<file path="src/rtl/apb_cfg_master_if.sv">
// -----------------------------------------------------------------------------
// apb_cfg_master_if
//   Bundles the command stream, the response stream and the APB3 bus that
//   apb_cfg_master sits between.
//   Modport master : the sequencer (consumes commands, drives APB, emits rsp).
//   Modport slave  : the environment (offers commands, acts as the APB slave,
//                    receives responses).
// Signals
//   cmd_valid/cmd_ready/cmd_write/cmd_addr/cmd_wdata : command handshake
//   rsp_valid/rsp_rdata/rsp_err/rsp_timeout          : one-cycle response
//   psel/penable/pwrite/paddr/pwdata/prdata/pready/pslverr : APB3 bus
// -----------------------------------------------------------------------------
interface apb_cfg_master_if #(
  parameter int ADDR_W = 32,
  parameter int DATA_W = 32
);
  logic              cmd_valid;
  logic              cmd_ready;
  logic              cmd_write;
  logic [ADDR_W-1:0] cmd_addr;
  logic [DATA_W-1:0] cmd_wdata;

  logic              rsp_valid;
  logic [DATA_W-1:0] rsp_rdata;
  logic              rsp_err;
  logic              rsp_timeout;

  logic              psel;
  logic              penable;
  logic              pwrite;
  logic [ADDR_W-1:0] paddr;
  logic [DATA_W-1:0] pwdata;
  logic [DATA_W-1:0] prdata;
  logic              pready;
  logic              pslverr;

  modport master (
    input  cmd_valid, cmd_write, cmd_addr, cmd_wdata,
    output cmd_ready,
    output rsp_valid, rsp_rdata, rsp_err, rsp_timeout,
    output psel, penable, pwrite, paddr, pwdata,
    input  prdata, pready, pslverr
  );

  modport slave (
    output cmd_valid, cmd_write, cmd_addr, cmd_wdata,
    input  cmd_ready,
    input  rsp_valid, rsp_rdata, rsp_err, rsp_timeout,
    input  psel, penable, pwrite, paddr, pwdata,
    output prdata, pready, pslverr
  );
endinterface

</file>
<file path="src/rtl/apb_cfg_master.sv">
// -----------------------------------------------------------------------------
// apb_cfg_master
//   Turns a valid/ready command stream into APB3 transfers (IDLE -> SETUP ->
//   ACCESS) and returns one response pulse per command carrying read data and
//   error status. Every ACCESS phase is bounded by TIMEOUT wait-state cycles.
// Ports
//   pclk   : APB/system clock
//   preset : asynchronous, active-high reset
//   bus    : apb_cfg_master_if.master (command, response and APB signals)
// Parameters
//   ADDR_W, DATA_W : address/data widths (must match the interface instance)
//   TIMEOUT        : max ACCESS cycles with pready low before abort (>= 1)
// -----------------------------------------------------------------------------
module apb_cfg_master #(
  parameter int ADDR_W  = 32,
  parameter int DATA_W  = 32,
  parameter int TIMEOUT = 16
) (
  input logic                 pclk,
  input logic                 preset,
  apb_cfg_master_if.master    bus
);

  localparam int CNT_W = $clog2(TIMEOUT + 1);
  localparam logic [CNT_W-1:0] CNT_LAST = CNT_W'(TIMEOUT - 1);

  typedef enum logic [1:0] {
    ST_IDLE,
    ST_SETUP,
    ST_ACCESS
  } state_e;

  state_e            state_q,       state_d;
  logic              psel_q,        psel_d;
  logic              penable_q,     penable_d;
  logic              pwrite_q,      pwrite_d;
  logic [ADDR_W-1:0] paddr_q,       paddr_d;
  logic [DATA_W-1:0] pwdata_q,      pwdata_d;
  logic              rsp_valid_q,   rsp_valid_d;
  logic [DATA_W-1:0] rsp_rdata_q,   rsp_rdata_d;
  logic              rsp_err_q,     rsp_err_d;
  logic              rsp_timeout_q, rsp_timeout_d;
  logic [CNT_W-1:0]  wait_cnt_q,    wait_cnt_d;

  // The only combinational output: accepting a command needs no extra cycle,
  // which is what gives back-to-back transfers a 3-cycle period.
  assign bus.cmd_ready = (state_q == ST_IDLE) && !preset;

  always_comb begin
    // NOTE: every signal gets a default before the case so no path leaves one
    // unassigned; a missing default here would infer a latch.
    state_d       = state_q;
    psel_d        = psel_q;
    penable_d     = penable_q;
    pwrite_d      = pwrite_q;
    paddr_d       = paddr_q;
    pwdata_d      = pwdata_q;
    rsp_valid_d   = 1'b0;           // single-cycle pulse
    rsp_rdata_d   = rsp_rdata_q;    // response fields hold until the next pulse
    rsp_err_d     = rsp_err_q;
    rsp_timeout_d = rsp_timeout_q;
    wait_cnt_d    = wait_cnt_q;

    unique case (state_q)
      ST_IDLE: begin
        psel_d    = 1'b0;
        penable_d = 1'b0;
        if (bus.cmd_valid && bus.cmd_ready) begin
          paddr_d  = bus.cmd_addr;
          pwdata_d = bus.cmd_wdata;
          pwrite_d = bus.cmd_write;
          psel_d   = 1'b1;
          state_d  = ST_SETUP;
        end
      end

      ST_SETUP: begin
        penable_d  = 1'b1;
        wait_cnt_d = '0;
        state_d    = ST_ACCESS;
      end

      ST_ACCESS: begin
        // pready wins over the timeout when both land on the same cycle;
        // pslverr is only meaningful alongside pready.
        if (bus.pready) begin
          rsp_valid_d   = 1'b1;
          rsp_err_d     = bus.pslverr;
          rsp_timeout_d = 1'b0;
          rsp_rdata_d   = pwrite_q ? '0 : bus.prdata;
          psel_d        = 1'b0;
          penable_d     = 1'b0;
          state_d       = ST_IDLE;
        end else if (wait_cnt_q == CNT_LAST) begin
          rsp_valid_d   = 1'b1;
          rsp_err_d     = 1'b1;
          rsp_timeout_d = 1'b1;
          rsp_rdata_d   = '0;
          psel_d        = 1'b0;
          penable_d     = 1'b0;
          state_d       = ST_IDLE;
        end else begin
          // Only reached below CNT_LAST, so the counter can never wrap.
          wait_cnt_d = wait_cnt_q + 1'b1;
        end
      end

      default: begin
        psel_d    = 1'b0;
        penable_d = 1'b0;
        state_d   = ST_IDLE;
      end
    endcase
  end

  // NOTE: the APB address/data and response registers are reset too, so the
  // bus shows all-zero values while idle after reset rather than X.
  always_ff @(posedge pclk or posedge preset) begin
    if (preset) begin
      state_q       <= ST_IDLE;
      psel_q        <= 1'b0;
      penable_q     <= 1'b0;
      pwrite_q      <= 1'b0;
      paddr_q       <= '0;
      pwdata_q      <= '0;
      rsp_valid_q   <= 1'b0;
      rsp_rdata_q   <= '0;
      rsp_err_q     <= 1'b0;
      rsp_timeout_q <= 1'b0;
      wait_cnt_q    <= '0;
    end else begin
      // NOTE: non-blocking assignments so every flop samples the pre-edge
      // value of every other flop, independent of statement order.
      state_q       <= state_d;
      psel_q        <= psel_d;
      penable_q     <= penable_d;
      pwrite_q      <= pwrite_d;
      paddr_q       <= paddr_d;
      pwdata_q      <= pwdata_d;
      rsp_valid_q   <= rsp_valid_d;
      rsp_rdata_q   <= rsp_rdata_d;
      rsp_err_q     <= rsp_err_d;
      rsp_timeout_q <= rsp_timeout_d;
      wait_cnt_q    <= wait_cnt_d;
    end
  end

  assign bus.psel        = psel_q;
  assign bus.penable     = penable_q;
  assign bus.pwrite      = pwrite_q;
  assign bus.paddr       = paddr_q;
  assign bus.pwdata      = pwdata_q;
  assign bus.rsp_valid   = rsp_valid_q;
  assign bus.rsp_rdata   = rsp_rdata_q;
  assign bus.rsp_err     = rsp_err_q;
  assign bus.rsp_timeout = rsp_timeout_q;

endmodule
</file>
<file path="src/flat_wrapper.sv">
// flat-port wrapper written by rule: the top's interface ports become plain ports
module apb_cfg_master_flat 
#(
  parameter int ADDR_W  = 32,
  parameter int DATA_W  = 32,
  parameter int TIMEOUT = 16
)
  (pclk, preset, bus_cmd_valid, bus_cmd_write, bus_cmd_addr, bus_cmd_wdata, bus_cmd_ready, bus_rsp_valid, bus_rsp_rdata, bus_rsp_err, bus_rsp_timeout, bus_psel, bus_penable, bus_pwrite, bus_paddr, bus_pwdata, bus_prdata, bus_pready, bus_pslverr);
  apb_cfg_master_if #(.ADDR_W(ADDR_W), .DATA_W(DATA_W)) bus_i ();
  input logic pclk;
  input logic preset;
  input wire logic [$bits(bus_i.cmd_valid)-1:0] bus_cmd_valid;
  input wire logic [$bits(bus_i.cmd_write)-1:0] bus_cmd_write;
  input wire logic [$bits(bus_i.cmd_addr)-1:0] bus_cmd_addr;
  input wire logic [$bits(bus_i.cmd_wdata)-1:0] bus_cmd_wdata;
  output wire logic [$bits(bus_i.cmd_ready)-1:0] bus_cmd_ready;
  output wire logic [$bits(bus_i.rsp_valid)-1:0] bus_rsp_valid;
  output wire logic [$bits(bus_i.rsp_rdata)-1:0] bus_rsp_rdata;
  output wire logic [$bits(bus_i.rsp_err)-1:0] bus_rsp_err;
  output wire logic [$bits(bus_i.rsp_timeout)-1:0] bus_rsp_timeout;
  output wire logic [$bits(bus_i.psel)-1:0] bus_psel;
  output wire logic [$bits(bus_i.penable)-1:0] bus_penable;
  output wire logic [$bits(bus_i.pwrite)-1:0] bus_pwrite;
  output wire logic [$bits(bus_i.paddr)-1:0] bus_paddr;
  output wire logic [$bits(bus_i.pwdata)-1:0] bus_pwdata;
  input wire logic [$bits(bus_i.prdata)-1:0] bus_prdata;
  input wire logic [$bits(bus_i.pready)-1:0] bus_pready;
  input wire logic [$bits(bus_i.pslverr)-1:0] bus_pslverr;
  assign bus_i.cmd_valid = bus_cmd_valid;
  assign bus_i.cmd_write = bus_cmd_write;
  assign bus_i.cmd_addr = bus_cmd_addr;
  assign bus_i.cmd_wdata = bus_cmd_wdata;
  assign bus_cmd_ready = bus_i.cmd_ready;
  assign bus_rsp_valid = bus_i.rsp_valid;
  assign bus_rsp_rdata = bus_i.rsp_rdata;
  assign bus_rsp_err = bus_i.rsp_err;
  assign bus_rsp_timeout = bus_i.rsp_timeout;
  assign bus_psel = bus_i.psel;
  assign bus_penable = bus_i.penable;
  assign bus_pwrite = bus_i.pwrite;
  assign bus_paddr = bus_i.paddr;
  assign bus_pwdata = bus_i.pwdata;
  assign bus_i.prdata = bus_prdata;
  assign bus_i.pready = bus_pready;
  assign bus_i.pslverr = bus_pslverr;
  apb_cfg_master #(.ADDR_W(ADDR_W), .DATA_W(DATA_W), .TIMEOUT(TIMEOUT)) u_core (.pclk(pclk), .preset(preset), .bus(bus_i));
endmodule
</file>
<file path="config.mk">
export PLATFORM = asap7
export DESIGN_NAME = apb_cfg_master_flat
export DESIGN_NICKNAME = d
export VERILOG_FILES = /design/src/rtl/apb_cfg_master_if.sv /design/src/rtl/apb_cfg_master.sv /design/src/flat_wrapper.sv
export SDC_FILE = /design/constraint.sdc
export NUM_CORES = 1
export LEC_CHECK = 0
export ABC_AREA = 1
export BUFFER_PORTS_ARGS = -buffer_cell BUFx3_ASAP7_75t_R
export CELL_PAD_IN_SITES_DETAIL_PLACEMENT = 1
export CELL_PAD_IN_SITES_GLOBAL_PLACEMENT = 2
export CORE_MARGIN = 1.2
export CORE_UTILIZATION = 35
export CORNER = TC
export CTS_CLUSTER_SIZE = 30
export DETAILED_ROUTE_END_ITERATION = 12
export GPL_ROUTABILITY_DRIVEN = 0
export PLACE_DENSITY = 0.89
export REMOVE_ABC_BUFFERS = 1
export SLEW_MARGIN = 30
export SYNTH_ARGS = -nofsm -noshare
export SYNTH_HDL_FRONTEND = slang
export SYNTH_SLANG_ARGS = --single-unit
</file>
<file path="constraint.sdc">
# times in ps, capacitances in fF
create_clock -name pclk -period 760 [get_ports pclk]
set_input_delay 152 -clock pclk [delete_from_list [all_inputs] [get_ports pclk]]
set_output_delay 152 -clock pclk [all_outputs]
set_load 3 [all_outputs]
</file>
<file path="asap7_excerpts/config.mk">
# Some lines of asap7/config.mk
# A value set with ?= is a default, which the design's own settings replace.
export DONT_USE_CELLS          = *x1p*_ASAP7* *xp*_ASAP7*
export DONT_USE_CELLS          += SDF* ICG*
export PLACE_DENSITY ?= 0.60
export MIN_ROUTING_LAYER       ?= M2
export MIN_CLK_ROUTING_LAYER   ?= M4
export MAX_ROUTING_LAYER       ?= M7
</file>
<file path="asap7_excerpts/tech.lef">
# Some lines of asap7/lef/asap7_tech_1x_201209.lef
LAYER M1
  TYPE ROUTING ;
  DIRECTION VERTICAL ;
  PITCH 0.036 ;
  WIDTH 0.018 ;
END M1
LAYER M2
  TYPE ROUTING ;
  DIRECTION HORIZONTAL ;
  WIDTH 0.018 ;
  PITCH 0.045 0.036 ;
END M2
LAYER M3
  TYPE ROUTING ;
  DIRECTION VERTICAL ;
  PITCH 0.036 ;
  WIDTH 0.018 ;
END M3
LAYER M4
  TYPE ROUTING ;
  DIRECTION HORIZONTAL ;
  PITCH 0.048 ;
  WIDTH 0.024 ;
END M4
LAYER M5
  TYPE ROUTING ;
  DIRECTION VERTICAL ;
  PITCH 0.048 ;
  WIDTH 0.024 ;
END M5
LAYER M6
  TYPE ROUTING ;
  DIRECTION HORIZONTAL ;
  PITCH 0.064 ;
  WIDTH 0.032 ;
END M6
LAYER M7
  TYPE ROUTING ;
  DIRECTION VERTICAL ;
  PITCH 0.064 ;
  WIDTH 0.032 ;
  TYPE ROUTING ;
  DIRECTION VERTICAL ;
END M7
# Some lines of asap7/lef/asap7sc7p5t_28_R_1x_220121a.lef
SITE asap7sc7p5t
  CLASS CORE ;
  SIZE 0.054 BY 0.270 ;
END asap7sc7p5t
</file>
<file path="asap7_excerpts/setRC.tcl">
# Some lines of asap7/setRC.tcl
# kohm/um and fF/um, for estimates until the routed wires are extracted.
set_layer_rc -layer M2 -resistance 4.62311E-02 -capacitance 1.84542E-01
set_layer_rc -layer M3 -resistance 3.63251E-02 -capacitance 1.53955E-01
set_layer_rc -layer M4 -resistance 2.03083E-02 -capacitance 1.89434E-01
set_layer_rc -layer M5 -resistance 1.93005E-02 -capacitance 1.71593E-01
set_layer_rc -layer M6 -resistance 1.18619E-02 -capacitance 1.76146E-01
set_layer_rc -layer M7 -resistance 1.25311E-02 -capacitance 1.47030E-01
set_wire_rc -signal -resistance 3.23151E-02 -capacitance 1.73323E-01
set_wire_rc -clock -resistance 5.13971E-02 -capacitance 1.44549E-01
</file>
<file path="asap7_excerpts/cells.lib">
/* Excerpt of the cell library that the flow read, with its values unchanged. Cells: for some kinds
   of gate, the type with the most total area after synthesis (run 1). It also covers part of the
   worst setup path after layout (run 1). Delay tables are given for some arcs of that path, cut to
   the rows and columns near its slews and loads. All files have the units and conditions of the
   first. Other cells, attributes and tables are omitted. */
/* asap7/lib/NLDM/asap7sc7p5t_INVBUF_RVT_TT_nldm_220122.lib.gz */
library (asap7sc7p5t_INVBUF_RVT_TT_nldm_211120) {
  delay_model : table_lookup;
  capacitive_load_unit (1,ff);
  leakage_power_unit : "1pW";
  time_unit : "1ps";
  voltage_unit : "1V";
  nom_temperature : 25;
  nom_voltage : 0.7;
  operating_conditions (PVT_0P7V_25C) {
    process : 1;
    temperature : 25;
    voltage : 0.7;
  }
  lu_table_template (delay_template_7x7_x1) {
    variable_1 : input_net_transition;
    variable_2 : total_output_net_capacitance;
  }
  cell (BUFx3_ASAP7_75t_R) {
    area : 0.08748;
    pin (Y) {
      direction : output;
      function : "A";
      timing () {
        related_pin : "A";
        timing_sense : positive_unate;
        timing_type : combinational;
        cell_rise (delay_template_7x7_x1) {
          index_1 ("10, 20");
          index_2 ("2.88, 5.76, 11.52");
          values ( \
            "19.5031, 23.7218, 31.6066", \
            "22.7706, 26.961, 34.7612" \
          );
        }
        cell_fall (delay_template_7x7_x1) {
          index_1 ("5, 10");
          index_2 ("1.44, 2.88");
          values ( \
            "16.6395, 18.8667", \
            "18.3329, 20.5664" \
          );
        }
      }
    }
    pin (A) {
      direction : input;
      capacitance : 0.62959;
    }
  }
  cell (INVx1_ASAP7_75t_R) {
    area : 0.04374;
    leakage_power () {
      value : 51.1588;
    }
    pin (Y) {
      direction : output;
      function : "!A";
    }
    pin (A) {
      direction : input;
      capacitance : 0.619928;
    }
  }
  cell (INVx3_ASAP7_75t_R) {
    area : 0.0729;
    pin (Y) {
      direction : output;
      function : "!A";
      timing () {
        related_pin : "A";
        timing_sense : negative_unate;
        timing_type : combinational;
        cell_rise (delay_template_7x7_x1) {
          index_1 ("5, 10, 20");
          index_2 ("23.04, 46.08");
          values ( \
            "34.3457, 64.7798", \
            "36.239, 66.6244", \
            "39.9343, 70.3694" \
          );
        }
      }
    }
    pin (A) {
      direction : input;
      capacitance : 1.76686;
    }
  }
}
/* asap7/lib/NLDM/asap7sc7p5t_OA_RVT_TT_nldm_211120.lib.gz */
library (asap7sc7p5t_OA_RVT_TT_nldm_211120) {
  cell (OA21x2_ASAP7_75t_R) {
    area : 0.10206;
    leakage_power () {
      value : 177.822;
    }
    pin (Y) {
      direction : output;
      function : "(A1 * B) + (A2 * B)";
    }
    pin (A1) {
      direction : input;
      capacitance : 0.554684;
    }
    pin (A2) {
      direction : input;
      capacitance : 0.584891;
    }
    pin (B) {
      direction : input;
      capacitance : 0.572654;
    }
  }
}
/* asap7/lib/NLDM/asap7sc7p5t_SEQ_RVT_TT_nldm_220123.lib */
library (asap7sc7p5t_SEQ_RVT_TT_nldm_220123) {
  cell (DFFASRHQNx1_ASAP7_75t_R) {
    area : 0.37908;
    leakage_power () {
      value : 288.555;
    }
    pin (QN) {
      direction : output;
      function : "IQN";
    }
    pin (CLK) {
      direction : input;
      capacitance : 0.462899;
    }
    pin (D) {
      direction : input;
      capacitance : 0.561679;
    }
    pin (RESETN) {
      direction : input;
      capacitance : 0.73979;
    }
    pin (SETN) {
      direction : input;
      capacitance : 1.07945;
    }
    ff (IQN,IQNN) {
      clear : "!SETN";
      clocked_on : "CLK";
      next_state : "!D";
      preset : "!RESETN";
    }
  }
}
/* asap7/lib/NLDM/asap7sc7p5t_SIMPLE_RVT_TT_nldm_211120.lib.gz */
library (asap7sc7p5t_SIMPLE_RVT_TT_nldm_211120) {
  lu_table_template (delay_template_7x7_x1) {
    variable_1 : input_net_transition;
    variable_2 : total_output_net_capacitance;
  }
  cell (AND3x4_ASAP7_75t_R) {
    area : 0.20412;
    pin (Y) {
      direction : output;
      function : "(A * B * C)";
      timing () {
        related_pin : "A";
        timing_sense : positive_unate;
        timing_type : combinational;
        cell_rise (delay_template_7x7_x1) {
          index_1 ("80, 160");
          index_2 ("2.88, 5.76");
          values ( \
            "42.6614, 46.9488", \
            "52.6757, 57.114" \
          );
        }
      }
    }
    pin (A) {
      direction : input;
      capacitance : 0.994911;
    }
    pin (B) {
      direction : input;
      capacitance : 0.952843;
    }
    pin (C) {
      direction : input;
      capacitance : 0.984791;
    }
  }
  cell (NAND2x1_ASAP7_75t_R) {
    area : 0.08748;
    leakage_power () {
      value : 91.2355;
    }
    pin (Y) {
      direction : output;
      function : "(!A) + (!B)";
    }
    pin (A) {
      direction : input;
      capacitance : 0.990183;
    }
    pin (B) {
      direction : input;
      capacitance : 0.990331;
    }
  }
  cell (OR4x1_ASAP7_75t_R) {
    area : 0.10206;
    leakage_power () {
      value : 88.8269;
    }
    pin (Y) {
      direction : output;
      function : "(A) + (B) + (C) + (D)";
    }
    pin (A) {
      direction : input;
      capacitance : 0.596175;
    }
    pin (B) {
      direction : input;
      capacitance : 0.551855;
    }
    pin (C) {
      direction : input;
      capacitance : 0.547777;
    }
    pin (D) {
      direction : input;
      capacitance : 0.567232;
    }
  }
}
</file>
# Yosys cells after proc, flatten, opt, wreduce, memory -nomap -nowiden

Index checks and enable logic that the tools add are counted.
W data, S select, Z words.

Flip-flop bits (word level): 109
Output and inout bits: 103

$add $sub $neg: 1
Equality and inequality tests: 7
Muxes and demuxes: 21
Bitwise logic cells: 1
Reduce and logical (&&, ||, !) cells: 11

Operators by type and width:

| operator              | count |
|---|---|
| $mux W32              | 3 |
| $mux W5               | 2 |
| $pmux W5 S2           | 1 |
| $mux W1               | 9 |
| $reduce_and A2 Y1     | 4 |
| $mux W2               | 3 |
| $ne A2 B2 Y1 const B  | 3 |
| $pmux W2 S3           | 1 |
| $add A5 B1 Y5 const B | 1 |
| $eq A5 B4 Y1 const B  | 1 |
| $reduce_bool A2 Y1    | 2 |
| $ne A3 B2 Y1 const B  | 1 |
| $pmux W1 S3           | 1 |
| $reduce_and A3 Y1     | 1 |
| $eq A2 B1 Y1 const B  | 1 |
| $eq A2 B2 Y1 const B  | 1 |
| $logic_and A1 B1 Y1   | 2 |
| $logic_not A2 Y1      | 1 |
| $pmux W1 S2           | 1 |
| $logic_not A1 Y1      | 1 |
| $not A1 Y1            | 1 |

# Depth between registers and ports, before layout

Gate-level depths: netlist (run 1).

Depth after elaboration: 5
Gate-level depth with buffers: 7
Gate-level depth less buffers: 6

# Worst setup path before layout (run 1)

Ideal clock, no wire load.

Path kind: input port to output port
From: in preset
To: out bus_cmd_ready
Arrival time: 386.7 ps
Data required time: 608.0 ps
Path slack: 221.3 ps
Cell stages on the path: 2
Path buffers: 0
Path through: INVx2 AND3x4

Word-level cells in the longest chain between the ends: 2

RTL lines:

| item                | line                 | RTL |
|---|---|---|
| start, declared     | flat_wrapper.sv:11   | `input logic preset;` |
| $logic_not A1 Y1    | apb_cfg_master.sv:47 | `assign bus.cmd_ready = (state_q == ST_IDLE) && !preset;` |
| $logic_and A1 B1 Y1 | apb_cfg_master.sv:47 |  |
| end, declared       | flat_wrapper.sv:16   | `output wire logic [$bits(bus_i.cmd_ready)-1:0] bus_cmd_ready;` |

Every way passes these cells.

# Final worst setup path (run 1)

Same ends and word-level chain as after synthesis.

# The excerpt's cells in the synthesized netlist (run 1)

Cells by type:

| library cell     | count | area (µm²) |
|---|---|---|
| DFFASRHQNx1      | 109   | 41.320 |
| OA21x2           | 65    | 6.634 |
| NAND2x1          | 73    | 6.386 |
| INVx1            | 143   | 6.255 |
| OR4x1            | 32    | 3.266 |
| BUFx3            | 6     | 0.525 |
| AND3x4           | 1     | 0.204 |
| INVx3            | 1     | 0.073 |
| other types (19) | 95    | 10.527 |
| total            | 525   | 75.189 |

# Cell delays on the worst setup path of the routed design (run 1)

Loads are pin plus wire capacitance. Wire resistance can move a delay away from a plain table lookup.

Path kind: input port to output port
Input arrival: 152.0 ps

Arcs:

| library cell | timing arc | edges      | wire delay to the input (ps) | slew at the input (ps) | fanout | load (fF) | cell delay (ps) | output arrival (ps) |
|---|---|---|---|---|---|---|---|---|
| BUFx3        | A->Y       | fall->fall | 0.1                          | 0.2                    | 1      | 2.12      | 15.9            | 168.0 |
| INVx3        | A->Y       | fall->rise | 0.4                          | 9.9                    | 47     | 42.72     | 51.3            | 219.6 |
| AND3x4       | A->Y       | rise->rise | 18.6                         | 151.5                  | 2      | 2.84      | 51.5            | 289.7 |
| BUFx3        | A->Y       | rise->rise | 0.2                          | 17.8                   | 1      | 3.96      | 23.2            | 313.0 |

Arrival time: 314.1 ps
Data required time: 608.0 ps
Path slack: 293.9 ps

==> results of run 1 <==
per-layer routing:
metal  part of all wire [%]  vias to the layer above
M7                        0                        -
M6                        0                        0
M5                      4.2                        0
M4                       15                       88
M3                       44                      366
M2                       37                     2967
M1                        -                     2097
power by group through the flow:
stage | registers, W | logic (W) | clock network (W)
final | 0.000243 | 0.000238 | 0.000100
after global routing | 0.000246 | 0.000250 | 0.000107
after CTS | 0.000243 | 0.000236 | 0.000102
after detailed placement | 0.000248 | 0.000236 | 0
after global placement | 0.000247 | 0.000234 | 0
after floorplan | 0.000243 | 0.000145 | 0
worst reg2reg max path, delay by kind of cell, from the launching register on:
family	cells	stage delay (ps)
buffers and inverters	3	118
and+or+nand+nor	2	69
AOI/OAI and AO/OA	1	43
DFF	1	85
final timing paths:
path                                          from                       end  slack [ps]
max                                         preset             bus_cmd_ready         294
min                        u_core.bus.rsp_rdata[7]   u_core.bus.rsp_rdata[7]          55
max reg2reg                      u_core.state_q[1]      u_core.bus.paddr[19]         429
min reg2reg                u_core.bus.rsp_rdata[7]   u_core.bus.rsp_rdata[7]          55
max in group asynchronous                   preset  u_core.bus.rsp_rdata[25]         490
min in group asynchronous                   preset      u_core.bus.paddr[10]         105
cells in the final DEF, fill, tap and decap left out, types with 4 or more instances in the layout:
cell type and n:
BUFx3 209, INVx1 142, DFFASRHQNx1 109, TIEHIx1 109, NAND2x1 73, OA21x2 65
OAI21x1 41, OR4x1 32, BUFx4 9, AOI21x1 8, NOR2x1 6, INVx3 4
per-stage QoR:
| stage | hold slack (ps) | instances | area (um2) |
|---|---|---|---|
| after floorplan | 54.76 | 607 | 77.52 |
| after global placement | 56.08 | 922 | 98.91 |
| after detailed placement | 56.56 | 922 | 98.93 |
| after CTS | 54.95 | 938 | 101.1 |
| after global routing | 56.35 | 944 | 102.6 |
| final | 54.72 | 944 | 102.6 |
flip-flops by register name (all words and copies together), names as in the netlist:
signal,flops
u_core.wait_cnt_q,5
u_core.bus.penable,1
u_core.bus.psel,1
u_core.bus.rsp_valid,1
u_core.bus.rsp_timeout,1
u_core.bus.rsp_err,1
u_core.bus.rsp_rdata,32
u_core.bus.pwdata,32
u_core.state_q,2
u_core.bus.pwrite,1
u_core.bus.paddr,32
final cells by class:
class / instances / area (um2) / share of cell area, %
Inverter: 148 / 6.619 / 6.454
Multi-Input combinational cell: 241 / 24.84 / 24.23
Sequential cell: 109 / 41.32 / 40.29
Timing Repair Buffer: 215 / 19.74 / 19.25
Clock inverter: 3 / 0.4957 / 0.4834
Tap cell: 106 / 3.091 / 3.014
Clock buffer: 13 / 1.677 / 1.635
Tie cell: 109 / 4.768 / 4.649
cells by family (layout without fill, tap and decap cells):
logic type / count (synthesis) / in the layout / synth area share (%)
AO/OA/AOI/OAI: 116 / 116 / 16.77
XOR/XNOR: 1 / 1 / 0.2133
other: 1 / 109 / 0.05817
AND/OR/NAND/NOR: 124 / 124 / 16.06
flip-flops: 109 / 109 / 54.95
buffers and inverters: 174 / 379 / 11.94
==> key figures, run 1 <==
Outcome
  – Run status: finished clean

Setup path
  – Slowest stage delay, CP: 52 ps
  – Buffers & Inverters on Critical Path: 3
  – Maximum net fanout on the critical path: 47
  – Required arrival time at the worst endpoint: 608 ps
  – Worst-path cell with the longest stage delay: AND3x4
  – Number of stages on the worst setup path: 4
  – Kind of critical path: in2out
  – Data arrival at the endpoint of the critical path: 314 ps
  – List of cells traversed by the critical path: BUFx3 > INVx3 > AND3x4 > BUFx3
  – Crit end category: output pin
  – Kind of launch point of the worst setup path: input port
  – Worst reg2reg path depth: 6
  – Cell repeated most along the worst path: BUFx3
  – CP top delay family: buffers and inverters

Synthesis
  – Cell types with the largest area share after synthesis: DFFASRHQNx1, OA21x2, NAND2x1
  – Portion of the post-synthesis area used by sequential elements: 54.95%
  – Instance count of the mapped netlist: 525
  – Mean instance size in the synthesized netlist: 0.1432 um2
  – Area of the mapped netlist: 75.19 um2
  – Most instantiated library cell after synthesis: INVx1
  – Post-synthesis cell type with the largest combined area: DFFASRHQNx1
  – Leading post-synthesis cells by instance count: INVx1, DFFASRHQNx1, NAND2x1
  – Share of flip-flops with an asynchronous set or reset: 100.0%
  – Count of distinct cell types in the synthesized netlist: 27
  – Synthesis Warnings: 1
  – Fraction of synthesized cell area taken by the top area cell type: 54.95%
  – Number of storage elements in the synthesis netlist: 109
  – Top FF cell, synth: DFFASRHQNx1

Routing
  – Length of routed M4 wiring: 274 um
  – Via-to-Cell Ratio: 5.845
  – Drt wl/cell: 1.959 um
  – DR pass1 iterations: 3
  – Number of nets still failing antenna checks after routing: 0
  – Starting DRC count in detailed routing: 126
  – Post-detailed-routing wire length: 1849 um
  – DRC violation count after routing: 0
  – M3 wire length: 807 um
  – Vias: 5518
  – Detailed-routing wirelength on M2: 690 um

Timing
  – Actual transition at the worst max-transition pin: 154.3 ps
  – Max frequency: 2.145 GHz
  – Setup WS post-layout: 293.9 ps
  – Max-slew violations: 0
  – Final worst path period need: 466.1 ps
  – Worst-case headroom to the max-slew limit: 51.78%
  – Final-report setup violation count: 0
  – Aggregate negative setup slack: 0 ps
  – Ratio of final minimum period to clock period: 61.33%
  – Worst Clk Skew: 5.190 ps
  – Final Hold Vio Count: 0
  – Setup repair after global routing missed its margin: false

Floorplan
  – Die height: 17.06 um
  – Horizontal die dimension: 17.06 um
  – Number of top-level pins: 205
  – Starting density of the core: 36.04%
  – Die Outline Area: 290.9 um2
  – Standard-cell row count: 53
  – Std-Cell Core Area: 208.6 um2

CTS
  – Number of instances resized during post-cts repair: 0
  – Cts-stage hold buffer count: 0
  – Total setup buffers inserted after CTS: 0
  – CTS HTree Levels: 3
  – Root buffer cell: BUFx4
  – Total clock buffers created by CTS: 9
  – Worst-skew pair later-pin latency: 67 ps
  – Clock tree from TritonCTS: done
  – Clock sink count: 109
  – Max clock buf depth: 2
  – Clock transition at path regs: 31 ps

Global routing
  – M3 Use GR: 14.01%
  – GR M2 Demand/Resource: 16.60%
  – Total global routing overflow: 0
  – Pin count of the biggest net entering global routing: 65
  – First-pass GRT wire length: 2877 um
  – Number of global-route vias before repair: 5465
  – GRT Util Overall: 7.741%
  – Grt M4 use: 5.336%
  – Busiest grt layer: M2

Placed design
  – # port buffers: 204
  – Half-perimeter wire length of the detailed placement result: 1450 um
  – Worst setup timing slack at the placement stage: 236.9 ps

Final layout
  – Nets@finish: 935
  – Area delta synth->final: 36.40%
  – Layout cell share with drive strength beyond 1: 37.11%
  – Final core occ: 49.15%
  – Number of antenna diodes: 0
  – Total of fill cells in the finished design: 1418

Power
  – Total net switching power: 0.0002137 W
  – Peak supply drop: 1.275 mV
  – Internal power: 0.0003667 W
  – PD cells: 5660 mW/mm2
  – Sequential share of power: 41.8%
  – Switching fraction of total power: 36.82%
  – Leak Pwr: 75.04 nW
  – Pwr Total: 0.0005805 W
  – Logic gate share of total power: 40.9%
  – Clock share of power: 17.2%

Hold path
  – Depth of the worst hold-timing path: 1
  – Tightest Hold Check Type: reg2reg

Job
  – Max-cap violations: 0
(Power assumes the default switching activity.)
==> run 2, diff against run 1 <==
- CORE_UTILIZATION: 35 -> 32
- PLACE_DENSITY: 0.89 -> 0.83
- clock period: 760 -> 440 ps (I/O delays scaled with it)
==> run 2 against run 1 <==
Effect of this change: clock-buffer cell count is 2 lower; total power is 70% higher; clock power is 63% higher; die area is 8.0% higher; clock skew is 0.53 ps lower; critical path type is now reg2reg; first-iteration DRC count is 18% lower; combinational power is 69% higher; worst hold slack worse by 21 ps.
==> key figures, run 2 (synthesis results as in run 1) <==
Setup path
  – Kind of critical path: reg2reg (was in2out)
  – Worst setup path startpoint: u_core.state_q[0] (was preset)
  – Required arrival time at the worst endpoint: 487 ps (was 608 ps)
  – R2R Setup Slk: 132 ps (was 429 ps)
  – Endpoint of the lowest-slack register-to-register path: u_core.bus.rsp_rdata[3] (was u_core.bus.paddr[19])
  – Crit end category: register (was output pin)
  – Kind of launch point of the worst setup path: register (was input port)
  – Data arrival at the endpoint of the critical path: 356 ps (was 314 ps)
  – Worst reg2reg path depth: 6 (unchanged)
  – Worst flop-to-flop path startpoint: u_core.state_q[0] (was u_core.state_q[1])
  – Maximum net fanout on the critical path: 34 (was 47)
  – Worst setup path endpoint: u_core.bus.rsp_rdata[3] (was bus_cmd_ready)

Final layout
  – Commonest cells after routing, fill and taps aside: BUFx3, INVx1, DFFASRHQNx1, TIEHIx1, NAND2x1 (unchanged)
  – Area delta synth->final: 34.52% (was 36.40%)
  – Post-Layout Inst Area: 101.1 um2 (was 102.6 um2)
  – Most frequent standard cell in the layout excluding fill and tap cells: BUFx3 (unchanged)
  – Nets@finish: 930 (was 935)
  – Area occupied by registers: 41.32 um2 (unchanged)
  – Total of fill cells in the finished design: 1534 (was 1418)
  – Layout cell share with drive strength beyond 1: 36.61% (was 37.11%)
  – Area taken by multi-input logic gates: 24.84 um2 (unchanged)
  – Number of antenna diodes: 0 (unchanged)

CTS
  – Clock sink count: 109 (unchanged)
  – Total clock buffers created by CTS: 9 (unchanged)
  – Clock tree from TritonCTS: done (unchanged)
  – Cts-stage hold buffer count: 0 (unchanged)
  – Clock transition at path regs: 34 ps (was 31 ps)
  – Total setup buffers inserted after CTS: 0 (unchanged)
  – Root buffer cell: BUFx4 (unchanged)
  – CTS HTree Levels: 3 (unchanged)
  – Max clock buf depth: 2 (unchanged)
  – Number of instances resized during post-cts repair: 0 (unchanged)
  – Worst-skew pair later-pin latency: 67 ps (about the same)

Global routing
  – M3 Use GR: 12.04% (was 14.01%)
  – GRT Util Overall: 7.156% (was 7.741%)
  – GR M2 Demand/Resource: 16.33% (was 16.60%)
  – Busiest grt layer: M2 (unchanged)
  – Total global routing overflow: 0 (unchanged)
  – Grt M4 use: 5.079% (was 5.336%)
  – Number of global-route vias before repair: 5434 (was 5465)
  – Pin count of the biggest net entering global routing: 110 (was 65)
  – First-pass GRT wire length: 2937 um (was 2877 um)

Timing
  – Final Hold Vio Count: 0 (unchanged)
  – Final worst path period need: 308.4 ps
  – Worst-case headroom to the max-slew limit: 37.18% (was 51.78%)
  – Setup repair after global routing missed its margin: false (unchanged)
  – Aggregate negative setup slack: 0 ps (unchanged)
  – Ratio of final minimum period to clock period: 70.10%
  – Max frequency: 3.242 GHz
  – Max-slew violations: 0 (unchanged)
  – Final-report setup violation count: 0 (unchanged)
  – Actual transition at the worst max-transition pin: 201.0 ps (was 154.3 ps)
  – Worst hold margin: 33.69 ps (was 54.72 ps)
  – Worst Clk Skew: 4.660 ps (was 5.190 ps)

Placed design
  – Half-perimeter wire length of the detailed placement result: 1438 um (was 1450 um)
  – Post-place instance area: 99.35 um2 (was 98.93 um2)
  – # port buffers: 204 (unchanged)

Routing
  – DR pass1 iterations: 4 (was 3)
  – Length of routed M4 wiring: 285 um (was 274 um)
  – Detailed-routing wirelength on M2: 726 um (was 690 um)
  – Number of nets still failing antenna checks after routing: 0 (unchanged)
  – M3 wire length: 761 um (was 807 um)
  – Starting DRC count in detailed routing: 103 (was 126)
  – Via-to-Cell Ratio: 5.772 (was 5.845)
  – Post-detailed-routing wire length: 1846 um (was 1849 um)
  – DRC violation count after routing: 0 (unchanged)
  – Vias: 5455 (was 5518)
  – Drt wl/cell: 1.953 um (was 1.959 um)

Floorplan
  – Number of top-level pins: 205 (unchanged)
  – Standard-cell row count: 56 (was 53)
  – Die height: 17.73 um (was 17.06 um)
  – Starting density of the core: 32.54% (was 36.04%)
  – Horizontal die dimension: 17.73 um (was 17.06 um)
  – Die Outline Area: 314.3 um2 (was 290.9 um2)
  – Std-Cell Core Area: 231.1 um2 (was 208.6 um2)

Power
  – Peak supply drop: 2.428 mV (was 1.275 mV)
  – PD cells: 9754 mW/mm2 (was 5660 mW/mm2)
  – Leak Pwr: 72.53 nW (was 75.04 nW)
  – Pwr Total: 0.0009866 W (was 0.0005805 W)

Outcome
  – Run status: finished clean (unchanged)

Hold path
  – Tightest Hold Check Type: in2reg (was reg2reg)

Job
  – Max-cap violations: 0 (unchanged)
==> run 2: report_power, final <==
group	internal [W]	total (W)	switching, W
clock	0.0000598	0.000163	0.000103
combinational	0.000196	0.000403	0.000208
sequential	0.000357	0.000420	0.0000626
==> run 2: final cells by class <==
class	instances	share of cell area, %
clock buffer	11	1.254
multi-input combinational	241	24.56
clock inverter	5	0.5190
tie	109	4.714
timing repair buffer	210	18.34
tap	112	3.229
inverter	148	6.530
sequential	109	40.85
==> run 2: layer usage <==
| layer | share of wire [%] | vias to the layer above |
|---|---|---|
| M6 | 0 | 0 |
| M1 | - | 2087 |
| M3 | 41 | 364 |
| M5 | 4.0 | 0 |
| M2 | 39 | 2919 |
| M7 | 0 | - |
| M4 | 15 | 85 |
==> run 2: stage by stage <==
stage | setup WS [ps] | instances | util [%]
floorplan | -176.8 | 607 | -
global placement | 140.9 | 929 | 43.00
detailed placement | 136.9 | 929 | 43.00
finish | 131.6 | 945 | 43.77
CTS | 130.1 | 945 | 43.77
global route | 117.9 | 945 | 43.77
==> run 2: worst min path at each step <==
stage                              from                       end  slack, ps  depth (start not counted)
4_1_cts                bus_cmd_addr[28]      u_core.bus.paddr[28]         32                          2
5_1_grt                bus_cmd_addr[31]      u_core.bus.paddr[31]         27                          2
3_3_place_gp   u_core.bus.rsp_rdata[25]  u_core.bus.rsp_rdata[25]         56                          1
2_1_floorplan   u_core.bus.rsp_rdata[0]   u_core.bus.rsp_rdata[0]         55                          1
6_report              bus_cmd_wdata[12]     u_core.bus.pwdata[12]         34                          2
3_5_place_dp    u_core.bus.rsp_rdata[2]   u_core.bus.rsp_rdata[2]         57                          1
==> run 2: worst max-delay path: stages (launching register included) <==
cell	delay (ps)
DFFASRHQNx1	78
INVx2	22
NOR2x2	29
INVx4	45
AOI21x1	17
BUFx3	56
OAI21x1	26
==> run 3, diff against run 2 <==
- clock period: 440 -> 315 ps (I/O delays scaled with it)
==> run 3 against run 2 <==
Effect of this change: clock power up 24%; setup slack lost 120 ps; non-clock buffer count rose by 5; via count is 1.8% higher; first-iteration DRC count grew 15%; die area did not move; critical path depth shrank 4; critical endpoint is now bus_pwrite; highest routed layer unchanged.
==> key figures, run 3 (synthesis results as in run 1) <==
Outcome
  – Run status: finished clean (unchanged)

Setup path
  – Number of stages on the worst setup path: 2 (was 6)
  – R2R Setup Slk: 40 ps (was 132 ps)
  – Kind of launch point of the worst setup path: register (unchanged)
  – Slowest stage delay, CP: 69 ps (was 78 ps)
  – Kind of critical path: reg2out (was reg2reg)
  – List of cells traversed by the critical path: INVx1 > BUFx3 (was INVx2 > NOR2x2 > INVx4 > AOI21x1 > BUFx3 > OAI21x1)
  – Worst setup path startpoint: u_core.bus.pwrite (was u_core.state_q[0])
  – CP top delay family: buffers and inverters (unchanged)
  – Worst setup path endpoint: bus_pwrite (was u_core.bus.rsp_rdata[3])
  – Data arrival at the endpoint of the critical path: 236 ps (was 356 ps)
  – Worst reg2reg path depth: 6 (unchanged)
  – Worst-path cell with the longest stage delay: DFFASRHQNx1 (unchanged)
  – Maximum net fanout on the critical path: 15 (was 34)
  – Endpoint of the lowest-slack register-to-register path: u_core.bus.rsp_rdata[21] (was u_core.bus.rsp_rdata[3])
  – Worst flop-to-flop path startpoint: u_core.state_q[0] (unchanged)
  – Buffers & Inverters on Critical Path: 2 (was 3)
  – Required arrival time at the worst endpoint: 252 ps (was 487 ps)
  – Crit end category: output pin (was register)

CTS
  – Total clock buffers created by CTS: 9 (unchanged)
  – Clock sink count: 109 (unchanged)
  – CTS HTree Levels: 3 (unchanged)
  – Number of instances resized during post-cts repair: 0 (unchanged)
  – Max clock buf depth: 2 (unchanged)
  – Total setup buffers inserted after CTS: 0 (unchanged)
  – Root buffer cell: BUFx4 (unchanged)
  – Cts-stage hold buffer count: 0 (unchanged)
  – Worst-skew pair later-pin latency: 67 ps (about the same)
  – Clock transition at path regs: 32 ps (was 34 ps)
  – Clock tree from TritonCTS: done (unchanged)

Floorplan
  – Standard-cell row count: 56 (unchanged)
  – Die Outline Area: 314.3 um2 (unchanged)
  – Horizontal die dimension: 17.73 um (unchanged)
  – Die height: 17.73 um (unchanged)
  – Starting density of the core: 32.54% (unchanged)
  – Std-Cell Core Area: 231.1 um2 (unchanged)
  – Number of top-level pins: 205 (unchanged)

Timing
  – Final worst path period need: 299.3 ps
  – Worst Clk Skew: 5.553 ps (was 4.660 ps)
  – Setup repair after global routing missed its margin: false (unchanged)
  – Final Hold Vio Count: 0 (unchanged)
  – Max-slew violations: 0 (unchanged)
  – Setup WS post-layout: 15.71 ps (was 131.6 ps)
  – Ratio of final minimum period to clock period: 95.01%
  – Actual transition at the worst max-transition pin: 205.1 ps (was 201.0 ps)
  – Worst-case headroom to the max-slew limit: 35.92% (was 37.18%)
  – Final-report setup violation count: 0 (unchanged)
  – Max frequency: 3.341 GHz

Global routing
  – Total global routing overflow: 0 (unchanged)
  – GRT Util Overall: 7.264% (was 7.156%)
  – Number of global-route vias before repair: 5539 (was 5434)
  – First-pass GRT wire length: 2982 um (was 2937 um)
  – Pin count of the biggest net entering global routing: 110 (unchanged)

Final layout
  – Number of antenna diodes: 0 (unchanged)
  – Final non-filler cell total: 949 (was 945)
  – Most frequent standard cell in the layout excluding fill and tap cells: BUFx3 (unchanged)
  – Nets@finish: 935 (was 930)
  – Area delta synth->final: 35.10% (was 34.52%)
  – Commonest cells after routing, fill and taps aside: BUFx3, INVx1, DFFASRHQNx1, TIEHIx1, NAND2x1 (unchanged)
  – Layout cell share with drive strength beyond 1: 36.92% (was 36.61%)

Placed design
  – Worst setup timing slack at the placement stage: 47.33 ps (was 136.9 ps)
  – Cells after DPL: 934 (was 929)
  – # port buffers: 204 (unchanged)
  – Half-perimeter wire length of the detailed placement result: 1503 um (was 1438 um)

Routing
  – DRC violation count after routing: 0 (unchanged)
  – Starting DRC count in detailed routing: 118 (was 103)
  – Number of nets still failing antenna checks after routing: 0 (unchanged)
  – Vias: 5553 (was 5455)
  – Via-to-Cell Ratio: 5.851 (was 5.772)
  – DR pass1 iterations: 3 (was 4)
  – Drt wl/cell: 1.993 um (was 1.953 um)
  – Post-detailed-routing wire length: 1891 um (was 1846 um)

Power
  – Peak supply drop: 3.243 mV (was 2.428 mV)
  – Leak Pwr: 73.62 nW (was 72.53 nW)
  – Pwr Total: 0.001360 W (was 0.0009866 W)
  – PD cells: 13390 mW/mm2 (was 9754 mW/mm2)

Job
  – Max-cap violations: 0 (unchanged)

Hold path
  – Tightest Hold Check Type: in2reg (unchanged)
run 3: cell count changes in the layout (fill, tap and decap cells not counted), sizes merged:
cell	change
BUF	+4
run 3: worst min path at each step:
| stage | from | endpoint | slack [ps] | cells past startpoint |
|---|---|---|---|---|
| floorplan | u_core.bus.rsp_rdata[0] | u_core.bus.rsp_rdata[0] | 55 | 1 |
| global placement | u_core.bus.rsp_rdata[1] | u_core.bus.rsp_rdata[1] | 56 | 1 |
| detailed placement | u_core.bus.rsp_rdata[8] | u_core.bus.rsp_rdata[8] | 57 | 1 |
| CTS | bus_cmd_wdata[24] | u_core.bus.pwdata[24] | 8 | 2 |
| finish | bus_cmd_wdata[24] | u_core.bus.pwdata[24] | 10 | 2 |
| global route | bus_cmd_addr[3] | u_core.bus.paddr[3] | 4 | 2 |
run 3: final cells by class:
cell class                      count  area (um2)
Clock inverter                      5      0.4520
Tie cell                          109       4.768
Timing Repair Buffer              215       19.33
Inverter                          148       6.605
Fill cell                        1548       129.5
Sequential cell                   109       41.32
Clock buffer                       10      0.9914
Multi-Input combinational cell    241       24.84
Tap cell                          112       3.266
run 3: per-layer routing:
layer  vias up  global-route usage, %  routed length, um
M7           -                      0                  0
M6           0                      0                  0
M5           0                  2.312                 78
M4          87                  5.190                277
M3         374                  12.53                797
M2        2996                  16.13                738
M1        2096                      -                  -
run 3: through the flow:
step	hold slack (ps)	utilization (%)	setup TNS, ps	cell area (um2)
2_1_floorplan	54.76	-	-19930	77.52
3_3_place_gp	56.31	43.34	0	100.1
3_5_place_dp	56.88	43.34	0	100.1
4_1_cts	7.538	43.96	0	101.6
5_1_grt	3.757	43.96	0	101.6
6_report	10.26	43.96	0	101.6
run 3: power breakdown:
part / total, W / switching (W) / internal (W)
clock network: 0.000202 / 0.000138 / 0.0000637
registers: 0.000587 / 0.0000874 / 0.000499
logic: 0.000571 / 0.000293 / 0.000278
